==> src/rtl/song_pkg.sv <==
// song_pkg: shared definitions for the song reader.
//   - default widths for note code, duration, note index and song select
//   - END_MARKER: the all-zero ROM entry that terminates a song
//   - state_e: state encoding of the song_reader sequencer
package song_pkg;

  localparam int NOTE_W_DEF = 6;
  localparam int DUR_W_DEF  = 6;
  localparam int IDX_W_DEF  = 5;
  localparam int SONG_W_DEF = 2;

  localparam int END_MARKER = 0;

  typedef enum logic [2:0] {
    S_IDLE      = 3'd0,
    S_FETCH     = 3'd1,
    S_ROMWAIT   = 3'd2,
    S_ISSUE     = 3'd3,
    S_GUARD     = 3'd4,
    S_WAIT_DONE = 3'd5,
    S_DONE      = 3'd6
  } state_e;

endpackage

==> src/rtl/song_reader.sv <==
// song_reader: walks a song ROM entry by entry and hands {note, duration} to the
// note player with a one-cycle new_note strobe, then waits for note_done before
// fetching the next entry.
//
// Ports:
//   clk        system clock
//   reset      asynchronous active-low reset
//   play       1 = advance through the song, 0 = pause
//   song_sel   song number, latched when playback starts from IDLE
//   note_done  done_with_note from the note player
//   rom_addr   {song, index} to the external song ROM (1-cycle synchronous read)
//   rom_data   {note, duration} returned by the ROM one cycle after rom_addr
//   note       note code to load (0 = rest)
//   duration   duration to load, in 1/48 s beats
//   new_note   one-cycle load strobe
//   song_done  one-cycle pulse at the end of the song
//
// Build option: SONG_LOOP_EN - when defined, the end of a song pulses song_done and
// restarts the same song at index 0 instead of parking in DONE.
//
// state     | meaning
// ----------+-----------------------------------------------------------------
// IDLE      | waiting for play; latches song_sel and clears index on start
// FETCH     | rom_addr presented, ROM read in flight
// ROMWAIT   | rom_data valid; end marker finishes the song, else load note
// ISSUE     | new_note high (this is the load cycle)
// GUARD     | player registers the load a cycle late; note_done ignored
// WAIT_DONE | waiting for note_done; advances one entry per visit
// DONE      | song finished; holds until play drops
module song_reader
  import song_pkg::*;
#(
  parameter int NOTE_W = NOTE_W_DEF,
  parameter int DUR_W  = DUR_W_DEF,
  parameter int IDX_W  = IDX_W_DEF,
  parameter int SONG_W = SONG_W_DEF
) (
  input  logic                     clk,
  input  logic                     reset,
  input  logic                     play,
  input  logic [SONG_W-1:0]        song_sel,
  input  logic                     note_done,
  output logic [SONG_W+IDX_W-1:0]  rom_addr,
  input  logic [NOTE_W+DUR_W-1:0]  rom_data,
  output logic [NOTE_W-1:0]        note,
  output logic [DUR_W-1:0]         duration,
  output logic                     new_note,
  output logic                     song_done
);

`ifdef SONG_LOOP_EN
  localparam bit LOOP_EN = 1'b1;
`else
  localparam bit LOOP_EN = 1'b0;
`endif

  localparam logic [IDX_W-1:0]        IDX_LAST  = '1;
  localparam logic [NOTE_W+DUR_W-1:0] END_ENTRY = (NOTE_W+DUR_W)'(END_MARKER);

  state_e              state_q;
  logic [IDX_W-1:0]    index_q;
  logic [SONG_W-1:0]   song_q;
  logic [NOTE_W-1:0]   note_q;
  logic [DUR_W-1:0]    dur_q;
  logic                new_note_q;
  logic                song_done_q;

  logic [IDX_W-1:0]    index_d;
  logic                last_idx;

  assign index_d  = index_q + 1'b1;
  assign last_idx = (index_q == IDX_LAST);

  always_ff @(posedge clk or negedge reset) begin
    if (!reset) begin
      state_q     <= S_IDLE;
      index_q     <= '0;
      song_q      <= '0;
      note_q      <= '0;
      dur_q       <= '0;
      new_note_q  <= 1'b0;
      song_done_q <= 1'b0;
    end else begin
      new_note_q  <= 1'b0;
      song_done_q <= 1'b0;
      case (state_q)
        S_IDLE: begin
          if (play) begin
            song_q  <= song_sel;
            index_q <= '0;
            state_q <= S_FETCH;
          end
        end
        S_FETCH: begin
          if (play) state_q <= S_ROMWAIT;
        end
        S_ROMWAIT: begin
          // The address is held while paused, so rom_data stays valid here.
          if (play) begin
            if (rom_data == END_ENTRY) begin
              song_done_q <= 1'b1;
              if (LOOP_EN) begin
                index_q <= '0;
                state_q <= S_FETCH;
              end else begin
                state_q <= S_DONE;
              end
            end else begin
              // Outputs change together with the strobe, never mid-note.
              note_q     <= rom_data[NOTE_W+DUR_W-1:DUR_W];
              dur_q      <= rom_data[DUR_W-1:0];
              new_note_q <= 1'b1;
              state_q    <= S_ISSUE;
            end
          end
        end
        S_ISSUE: begin
          if (play) state_q <= S_GUARD;
        end
        S_GUARD: begin
          state_q <= S_WAIT_DONE;
        end
        S_WAIT_DONE: begin
          if (note_done) begin
            if (last_idx) begin
              song_done_q <= 1'b1;
              if (LOOP_EN) begin
                index_q <= '0;
                state_q <= S_FETCH;
              end else begin
                state_q <= S_DONE;
              end
            end else begin
              index_q <= index_d;
              state_q <= S_FETCH;
            end
          end
        end
        S_DONE: begin
          if (!play) state_q <= S_IDLE;
        end
        default: state_q <= S_IDLE;
      endcase
    end
  end

  assign rom_addr  = {song_q, index_q};
  assign note      = note_q;
  assign duration  = dur_q;
  assign new_note  = new_note_q;
  assign song_done = song_done_q;

endmodule
==> config.mk <==
export PLATFORM = asap7
export DESIGN_NAME = song_reader
export DESIGN_NICKNAME = d
export VERILOG_FILES = /design/src/rtl/song_pkg.sv /design/src/rtl/song_reader.sv
export SDC_FILE = /design/constraint.sdc
export NUM_CORES = 1
export LEC_CHECK = 0
export BUFFER_PORTS_ARGS = -buffer_cell BUFx2_ASAP7_75t_R
export CAP_MARGIN = 0
export CORE_ASPECT_RATIO = 1.4
export CORE_UTILIZATION = 53
export CORNER = TC
export DETAILED_ROUTE_END_ITERATION = 6
export PLACE_DENSITY = 0.86
export SLEW_MARGIN = 10
export SYNTH_ARGS = -nofsm -noshare
export SYNTH_HDL_FRONTEND = slang
export SYNTH_SLANG_ARGS = --single-unit
==> constraint.sdc <==
# times in ps, capacitances in fF
create_clock -name clk -period 290 [get_ports clk]
set_clock_uncertainty 15 [all_clocks]
set_input_delay 29 -clock clk [delete_from_list [all_inputs] [get_ports clk]]
set_output_delay 29 -clock clk [all_outputs]
set_load 3 [all_outputs]
# Word level (Yosys, flattened, before mapping)
# Cells that the tools add are included.
# word_totals
register_bits	24
inputBits	18
# classes
addsub	1
n_eq_ne	14
muxes	21
n_bitwise	1
reduce_logical	7
# op_table
cell	n
$mux W3	8
$pmux W3 S7	1
$mux W5	3
$ne A2 B2 Y1 const B	7
$logic_not A12 Y1	1
$pmux W5 S2	1
$eq A3 B3 Y1 const B	3
$mux W1	7
$eq A3 B2 Y1 const B	2
$reduce_and A6 Y1	1
$add A5 B1 Y5 const B	1
$eq A5 B5 Y1 const B	1
$reduce_and A4 Y1	1
$eq A3 B1 Y1 const B	1
$logic_not A3 Y1	1
$reduce_and A3 Y1	1
$pmux W1 S2	1
$reduce_and A2 Y1	1
$reduce_bool A2 Y1	1
$not A1 Y1	1

# Logic depth before layout (Yosys ltp)
# Gate-level depths: netlist (run 1).
# logic_depth
word_depth	4
ltp_mapped	6

# Least setup slack after synthesis (run 1)
# OpenSTA, ideal clock, no wires.
# synth_timing
path_kind	register -> register
from	register index_q[3]
to	register index_q[1]
arrival_time_ps	215.3
t_required_ps	254.3
path_slack_ps	38.9
path_stages_with_launch	5
path_buffers	0
synth_period_minus_slack_ps	251.1
cell_sequence	DFFASRHQNx1 OR5x1 AND4x2 NOR2x1 AO221x2
# synth_between
elab_chain_cells	3
# synth_rtl
element	line	rtl
from (decl)	song_reader.sv:61	logic [IDX_W-1:0] index_q;
from (signal assigned)	song_reader.sv:134	index_q <= index_d;
$eq A5 B5 Y1	song_reader.sv:72	assign last_idx = (index_q == IDX_LAST);
$ne A2 B2 Y1 (no source line)	--	
$reduce_and A4 Y1 (no source line)	--	
# Every way passes these cells.
# A chain may end at the register's enable or synchronous reset.

# Final worst setup path (run 1)
# layout_timing
from	register state_q[0]
to	register dur_q[2] (netlist: duration[2])
# layout_between
elab_chain_cells	2
# layout_rtl
element	line	rtl
from (decl)	song_reader.sv:60	state_e state_q;
from (signal assigned)	song_reader.sv:76	state_q <= S_IDLE;
from (signal assigned)	song_reader.sv:91	state_q <= S_FETCH;
from (signal assigned)	song_reader.sv:95	if (play) state_q <= S_ROMWAIT;
$eq A3 B2 Y1	song_reader.sv:86	case (state_q)
$reduce_and A3 Y1 (no source line)	--	
to (signal assigned)	song_reader.sv:111	dur_q <= rom_data[DUR_W-1:0];
to (decl)	song_reader.sv:64	logic [DUR_W-1:0] dur_q;
# Every way passes these cells.

==> metrics.txt, run 1 <==
initial cell density of the core=54.95%; largest family of logic cells by synthesized area=simple AND/OR/NAND/NOR gates; CTS tree=built; Primary FF master, synth=DFFASRHQNx1; gr ovfl total=0; Compound-Gate Fraction of Synth Area=16.98%; # port buffers=38; Adder-Cell Fraction of Synth Area=0%; Seq cells post-synth=24; fmax=3.819 GHz; Pins Over Slew Limit=0; die width=approximately 7.1 microns; first-pass GRT wire length=665 microns; Peak VDD IR=approximately 6700 uV; Synth Cell Area=approximately 20 sq um; Final period util=90.30%; post-DP HPWL=317.4 microns; clk slew on worst S/H paths=40 ps; fin crit period=approximately 260 ps; yosys warns=1; Slew headroom=67.73%; PostCTS Resize Cnt=0; CTS H-tree depth=1; wire per inst=1.484 microns; share of cells above drive strength 1=roughly 42%; Slew @ Worst Pin=around 100 ps; nets=approximately 240; # rows=26; Synth top area share=46.46%; multi-input logic area=8.442 sq um; WP buf/inv=0; Post-CTS Setup Inserts=0; Top delay family on crit path=simple AND/OR/NAND/NOR gates; Die Y=roughly 9.2 microns; post-synth top area cell=DFFASRHQNx1; status=finished, final reports clean; simple-gate area share of the yosys netlist=26.14%; Required @ worst endpoint=321 ps; dpl cells=256; Ant. Diodes=0; Reg area=9.098 sq um; CP startpoint kind=register; Max clock buf depth=2; Num CTS Buffers=3; count leader, synth=INVx1; Area Overhead vs Synth=34.47%; top cells by area, synth=DFFASRHQNx1 (46%), AND3x1 (8.5%), INVx1 (6.3%); post-synthesis xor/xnor area fraction=0%; Routed WL=411 microns; Mapped Cells=143; TNS Setup=0 ps; CP max-delay cell=DFFASRHQNx1; GPL Wtd Cong=0.5447; vias in the first global route=1545; CP arrival=slightly below 300 ps; post-place setup slack=34.80 ps; unrepaired setup endpoints after global routing=no; PD cells=17180 nW/um^2; Root Driver=BUFx2; Pre-Repair DR Iteration Count=2; Worst Path Max Fanout=14; worst-path cell chain=AND4x2 -> NAND2x2 -> OA21x2; worst skew pair latency=48 ps; Fillers=194; dpl cell area=24.70 sq um; area of the core=approximately 36 sq um; Avg Cell Area, Syn=0.1369 sq um; IO Count=39; setup violators final=0; GRT Overall Usage=between 7 and 8%; DR DRC count=0; DRT iter0 DRCs=55; Vias/cell=5.913; Fin. Hold Viols=0; Crit path largest cell delay=98 ps; Hold WC Path Type=in2reg; largest net degree at the start of global routing=25; Seq/Total Area, Yosys=46.46%; Die ar.=about 66 sq um; Post-synth top cells=INVx1 (28), DFFASRHQNx1 (24), AND3x1 (19), AO21x1 (10), AO21x2 (8); FFs w/ async S/R, synth=100.0%; max-capacitance violation count=0; non-filler instance count after layout=between 200 and 300; via count=approximately 1600; Sink Count=24; kind of critical path=reg2reg; final hold slack=1.920 ps; Synth cell types=27; final setup margin=around 28 ps; hold_buf cts=17; Pleak=about 19 nW; crit end category=register; fin area=roughly 26 sq um; DRT antenna net count=0
## per-stage QoR
step | power, mW | util [%]
detailed placement | 0.4003 | 69.31
global route | 0.4664 | 73.90
finish | 0.4525 | 73.90
global placement | 0.3955 | 69.31
CTS | 0.4526 | 73.90
floorplan | 0.3438 | -
## sequential cells by signal, summed over array words and instances, names as in the netlist
name,count
song_done,1
state_q,3
new_note,1
song_q,2
duration,6
index_q,5
note,6
## power breakdown
part | switching (mW) | internal (mW) | total, mW
registers | 0.0210 | 0.138 | 0.159
logic | 0.130 | 0.113 | 0.243
clock network | 0.0280 | 0.0223 | 0.0503
total | 0.179 | 0.274 | 0.452
## worst min-delay path, cell delays in order
cell and delay, ps:
BUFx2 20, AND3x1 19, AO22x2 19
## cell type report
type	instances	share of cell area, %
well taps	52	5.759
clock buffers	4	1.495
multi-input cells	83	32.06
tie cells	24	3.987
inverters	29	4.928
repair buffers	61	17.22
flip-flops and latches	24	34.55
## cells by family (layout without fill, tap and decap cells)
kind of cell	count (synthesis)	count (layout)
other cells	1	24
simple gates	54	54
buf+inv	35	94
compound gates	29	29
flops	24	24
## metal layers
metal  track usage, %  wire length, microns  vias up
M3              16.57                   218      127
M6                  0                     0        0
M4              1.606                    41       27
M5              3.352                    28        0
M1                  -                     -      622
M2              15.48                   122      862
M7                  0                     0        -
## worst paths after layout
| check | startpoint | endpoint | slack [ps] | cells after the start |
|---|---|---|---|---|
| max | state_q[0] | duration[2] | 28 | 3 |
| min | note_done | song_done | 2 | 3 |
| max reg2reg | state_q[0] | duration[2] | 28 | 3 |
| min reg2reg | song_q[0] | song_q[0] | 53 | 2 |
| max in group asynchronous | reset | note[4] | 227 | 3 |
| min in group asynchronous | reset | duration[3] | 4 | 3 |
## cell usage in the layout (no fill, tap or decap), types with 2 or more instances in the layout
cell         Yosys  routed
AO21x1          10      10
TIEHIx1          1      24
OR3x1            3       3
INVx1           28      28
BUFx2            0      58
NOR2x1           6       6
AND2x2           7       7
AND4x1           5       5
BUFx3            3       6
AND4x2           2       2
OA31x2           2       2
AND3x1          19      19
OR4x1            6       6
DFFASRHQNx1     24      24
AO21x2           8       8
NAND2x1          2       2
OA21x2           4       4
No activity file was read; power rests on OpenSTA's default activity.
==> inputs of run 2 (changes only) <==
- ABC_AREA: not set -> 1
- CORE_UTILIZATION: 53 -> 54
- PLACE_DENSITY: 0.86 -> 0.87
==> run 2 against run 1 <==
Worst setup slack worse by 6.7 ps. Cell area up 10%. Sequential cell count unchanged. Core utilization increased by 2.0 points. Total power increased by 25%. Combinational power increased by 34%. Highest routed layer unchanged.
==> metrics.txt, run 2 <==
most common cell after layout, fill and taps aside=BUFx2; reg2reg path depth=6; Primary FF master, synth=DFFASRHQNx1; Root Driver=BUFx2; FFs w/ async S/R, synth=100.0%; Hold WC Path Type=in2reg; M2 usage=13.31%; Worst path depth=6; TNS Setup=0 ps; PD cells=between 15000 and 20000 nW/um^2; CP max-delay cell=DFFASRHQNx1; crit end category=register; Sink Count=24; kind of critical path=reg2reg; Mapped Cells=roughly 160; dpl cell area=26.73 sq um; first-pass GRT wire length=657 microns; final hold slack=around 1.9 ps; yosys warns=1; Required @ worst endpoint=around 300 ps; Pleak=around 19 nW; setup violators final=0; DR DRC count=0; Worst Path Max Fanout=5; largest net degree at the start of global routing=26; multi-input logic area=a little over 10 sq um; GR Util M4=2.516%; clk slew on worst S/H paths=37 ps; Seq cells post-synth=24; Max clock buf depth=2; Pins Over Slew Limit=0; initial cell density of the core=a little under three fifths; Pre-Repair DR Iteration Count=3; top cells by area, synth=DFFASRHQNx1 (43%), OAI21x1 (11%), NOR2x1 (9.9%); Fin. Hold Viols=0; Synth cell types=19; Die Y=9.423 microns; fin crit period=between 200 and 300 ps; M3 usage=17.15%; via count=1577; DRT iter0 DRCs=25; Final period util=92.60%; DRT antenna net count=0; Reg area=9.098 sq um; Die ar.=68.81 sq um; max-capacitance violation count=0; post-place setup slack=24.43 ps; gr busiest metal=M3; Peak VDD IR=7011 uV; Top delay family on crit path=flip-flops; Area Overhead vs Synth=36.35%; Vias/cell=5.154; non-filler instance count after layout=306; Avg Cell Area, Syn=between 0.1 and 0.15 sq um; Total Power=about 570 uW; Post-synth top cells=DFFASRHQNx1 (24), NOR2x1 (24), INVx1 (23), NAND2x1 (23), OAI21x1 (20); post-layout util=75.91%; Crit path largest cell delay=92 ps; Seq/Total Area, Yosys=42.80%; IO Count=39; hold path depth=4; CP startpoint kind=register; gr ovfl total=0; post-DP HPWL=roughly 290 microns; CP arrival=between 200 and 300 ps; share of cells above drive strength 1=between 30% and 40%; most frequent cells in the layout=BUFx2 (69), NOR2x1 (24), DFFASRHQNx1 (24), TIEHIx1 (24); status=finished, final reports clean; fmax=approximately 3.7 GHz; wire per inst=roughly 1.3 microns; Num CTS Buffers=3; final setup margin=21.45 ps; area of the core=about 38 sq um; # rows=27; CTS tree=built; CTS H-tree depth=1; # port buffers=38; vias in the first global route=1579; fin area=~29 sq um; die width=7.302 microns; worst skew pair latency=48 ps; reg2reg setup slack=between 20 and 25 ps; Synth top area share=between 40% and 50%; Routed WL=386 microns; WP buf/inv=1; Slew headroom=67.09%; Fillers=192; Slew @ Worst Pin=105.3 ps; worst-path cell chain=INVx2 -> AND3x4 -> OAI21x1 -> OAI21x1 -> NOR2x1 -> NOR2x1; nets=272; dpl cells=approximately 280; Synth Cell Area=approximately 21 sq um; GPL Wtd Cong=0.5126; post-synth top area cell=DFFASRHQNx1; GRT Overall Usage=7.368%; Ant. Diodes=0; unrepaired setup endpoints after global routing=no
[run 2: repair_timing]
item                      4_1_cts  5_1_grt
gates resized for setup         0        0
setup buffers                   0        0
hold endpoints to repair       39        1
hold buffers                   27        1
[run 2: layer usage]
layer	wire length, microns	vias to the layer above	part of all wire, %
M3	216	63	56
M5	11	0	2.8
M6	0	0	0
M7	0	-	0
M4	32	17	8.3
M1	-	649	-
M2	125	848	32
[run 2: kinds of logic after synthesis]
group           after synthesis  share of synthesized area [%]
simple gates                 66                          30.52
flops                        24                          42.80
other cells                   1                         0.2058
compound gates               34                          18.11
buf+inv                      33                          8.368
[run 2: worst paths after layout]
check                                 start           to
max in group asynchronous             reset   index_q[0]
worst min register to register  duration[3]  duration[3]
min in group asynchronous             reset      note[3]
worst max-delay path             state_q[0]   index_q[3]
worst max register to register   state_q[0]   index_q[3]
worst min-delay path            rom_data[7]      note[1]
[run 2: area by class of cell]
cell class	instances	share of cell area, %
repair buffers	70	18.01
inverters	31	5.131
well taps	54	5.433
clock buffers	3	0.7545
multi-input cells	100	35.66
flip-flops and latches	24	31.39
tie cells	24	3.622
[run 2: power by group]
group	internal [mW]	leakage, nW	total [mW]	switching, mW
logic	0.126	14.9	0.325	0.198
clock network	0.0109	0.205	0.0379	0.0270
registers	0.161	4.08	0.203	0.0421
total	0.298	19.2	0.565	0.267
[run 2: worst register-to-register path, delay by kind of cell, from the launching register on]
family	cells	stage delay, ps
buffers and inverters	1	21
AO/OA/AOI/OAI	2	56
AND/OR/NAND/NOR	3	69
flip-flops	1	92
==> inputs of run 3 (changes only) <==
- CORE_UTILIZATION: 54 -> 55
- PLACE_DENSITY: 0.87 -> 0.88
- clock period: 290 -> 317 ps (I/O delays scaled with it)
==> run 3 against run 2 <==
Via count shrank 0.82%. Cell count fell by 2.3%. Sequential cell count stayed put. Die area down 1.4%. Worst setup slack improved by 23 ps. Hold slack got worse by 1.4 ps. Combinational power down 12%. Core utilization increased by 2.5 points. First-iteration DRC count shrank 72%. Cell area down 1.6%. Non-clock buffer count is 6 lower. Maximum frequency down 1.4%. Critical path type unchanged. Critical endpoint is now index_q[1].
==> metrics.txt, run 3 (same netlist as run 2, synthesis figures left out) <==
Vias/cell=5.231; # rows=26; Root Driver=BUFx2; wire per inst=approximately 1.3 microns; die width=7.254 microns; most common cell after layout, fill and taps aside=BUFx2; TNS Setup=0 ps; CTS tree=built; GRT Overall Usage=a little over 7%; Ant. Diodes=0; reg2reg end=index_q[1]; post-place setup slack=a little under 50 ps; nets=266; GPL Wtd Cong=0.5520; area of the core=between 30 and 40 sq um; first-pass GRT wire length=about 640 microns; r2r startpoint=state_q[0]; final setup margin=44.57 ps; fmax=3.671 GHz; DRT iter0 DRCs=7; Worst Path Max Fanout=5; Worst Min Path Start=rom_data[11]; kind of critical path=reg2reg; Num CTS Buffers=3; Die Y=approximately 9.4 microns; Pre-Repair DR Iteration Count=2; Total Power=512.3 uW; Post-CTS Setup Inserts=0; Slew headroom=66.46%; DR DRC count=0; Area Overhead vs Synth=34.15%; reg2reg setup slack=about 45 ps; PD cells=17960 nW/um^2; reg2reg path depth=6; gr ovfl total=0; unrepaired setup endpoints after global routing=no; initial cell density of the core=between 50 and 60%; CP startpoint kind=register; most frequent cells in the layout=BUFx2 (66), NOR2x1 (24), DFFASRHQNx1 (24), TIEHIx1 (24); Pleak=around 19 nW; status=finished, final reports clean; vias in the first global route=1540; Peak VDD IR=about 7700 uV; DRT antenna net count=0; via count=between 1500 and 2000; crit end category=register; Pins Over Slew Limit=0; # port buffers=38; setup violators final=0; hold path depth=4; IO Count=39; share of cells above drive strength 1=35.22%; worst setup path startpoint=state_q[0]; Slew @ Worst Pin=approximately 110 ps; Hold WC Path Type=in2reg; Fin. Hold Viols=0; CTS H-tree depth=1; Die ar.=67.87 sq um; fin crit period=272.4 ps; clk slew on worst S/H paths=42 ps; Max clock buf depth=2; worst skew pair latency=roughly 50 ps; post-DP HPWL=about 290 microns; Sink Count=24; dpl cells=270; CP arrival=291 ps; Final period util=85.94%; max-capacitance violation count=0; non-filler instance count after layout=299; largest net degree at the start of global routing=26; hold path endpoint=note[5]; Required @ worst endpoint=336 ps; Routed WL=375 microns
run 3: cell type report:
cell class | instances | area, sq um
Fill cell | 177 | 7.873
Tap cell | 52 | 1.516
Clock inverter | 1 | 0.07290
Multi-Input combinational cell | 100 | 10.34
Inverter | 31 | 1.487
Tie cell | 24 | 1.050
Timing Repair Buffer | 64 | 4.739
Clock buffer | 3 | 0.2187
Sequential cell | 24 | 9.098
run 3: worst max-delay path, cell delays in order, from the launching register on:
cell and delay [ps]:
DFFASRHQNx1 94, INVx2 21, AND3x4 35, OAI21x1 20
OAI21x1 36, NOR2x1 20, NOR2x1 13
run 3: how the worst max path moves through the flow:
stage | slack [ps] | end | cells past startpoint
2_1_floorplan | 48 | duration[5] | 8
3_3_place_gp | 53 | index_q[2] | 6
3_5_place_dp | 49 | index_q[0] | 6
4_1_cts | 43 | index_q[1] | 6
5_1_grt | 31 | index_q[1] | 6
6_report | 45 | index_q[1] | 6
run 3: layer usage:
metal  track usage (%)  vias to the layer above  part of all wire [%]  wire length [microns]
M1                   -                      638                     -                      -
M2               13.59                      818                    31                    117
M3               15.65                       85                    53                    199
M4               2.597                       23                    10                     38
M5               2.742                        0                   5.3                     20
M6                   0                        0                     0                      0
M7                   0                        -                     0                      0
run 3: per-stage QoR:
stage / hold slack, ps / utilization [%] / cell area [sq um]
6_report: 0.4303 / 78.37 / 28.52
2_1_floorplan: -4.463 / - / 22.26
5_1_grt: 0.4476 / 78.37 / 28.52
4_1_cts: 0.008799 / 77.56 / 28.23
3_5_place_dp: 36.39 / 72.56 / 26.40
3_3_place_gp: 36.39 / 72.56 / 26.40
run 3: what timing repair did:
action,in CTS,in global routing
resized for setup,0,0
endpoints found under the setup margin,0,0
hold endpoints to repair,39,4
hold buffers,21,4
run 3: report_power, final:
| group | internal, mW | switching, mW | total, mW |
|---|---|---|---|
| Combinational | 0.109 | 0.177 | 0.287 |
| Sequential | 0.147 | 0.0402 | 0.187 |
| Clock | 0.0112 | 0.0271 | 0.0382 |
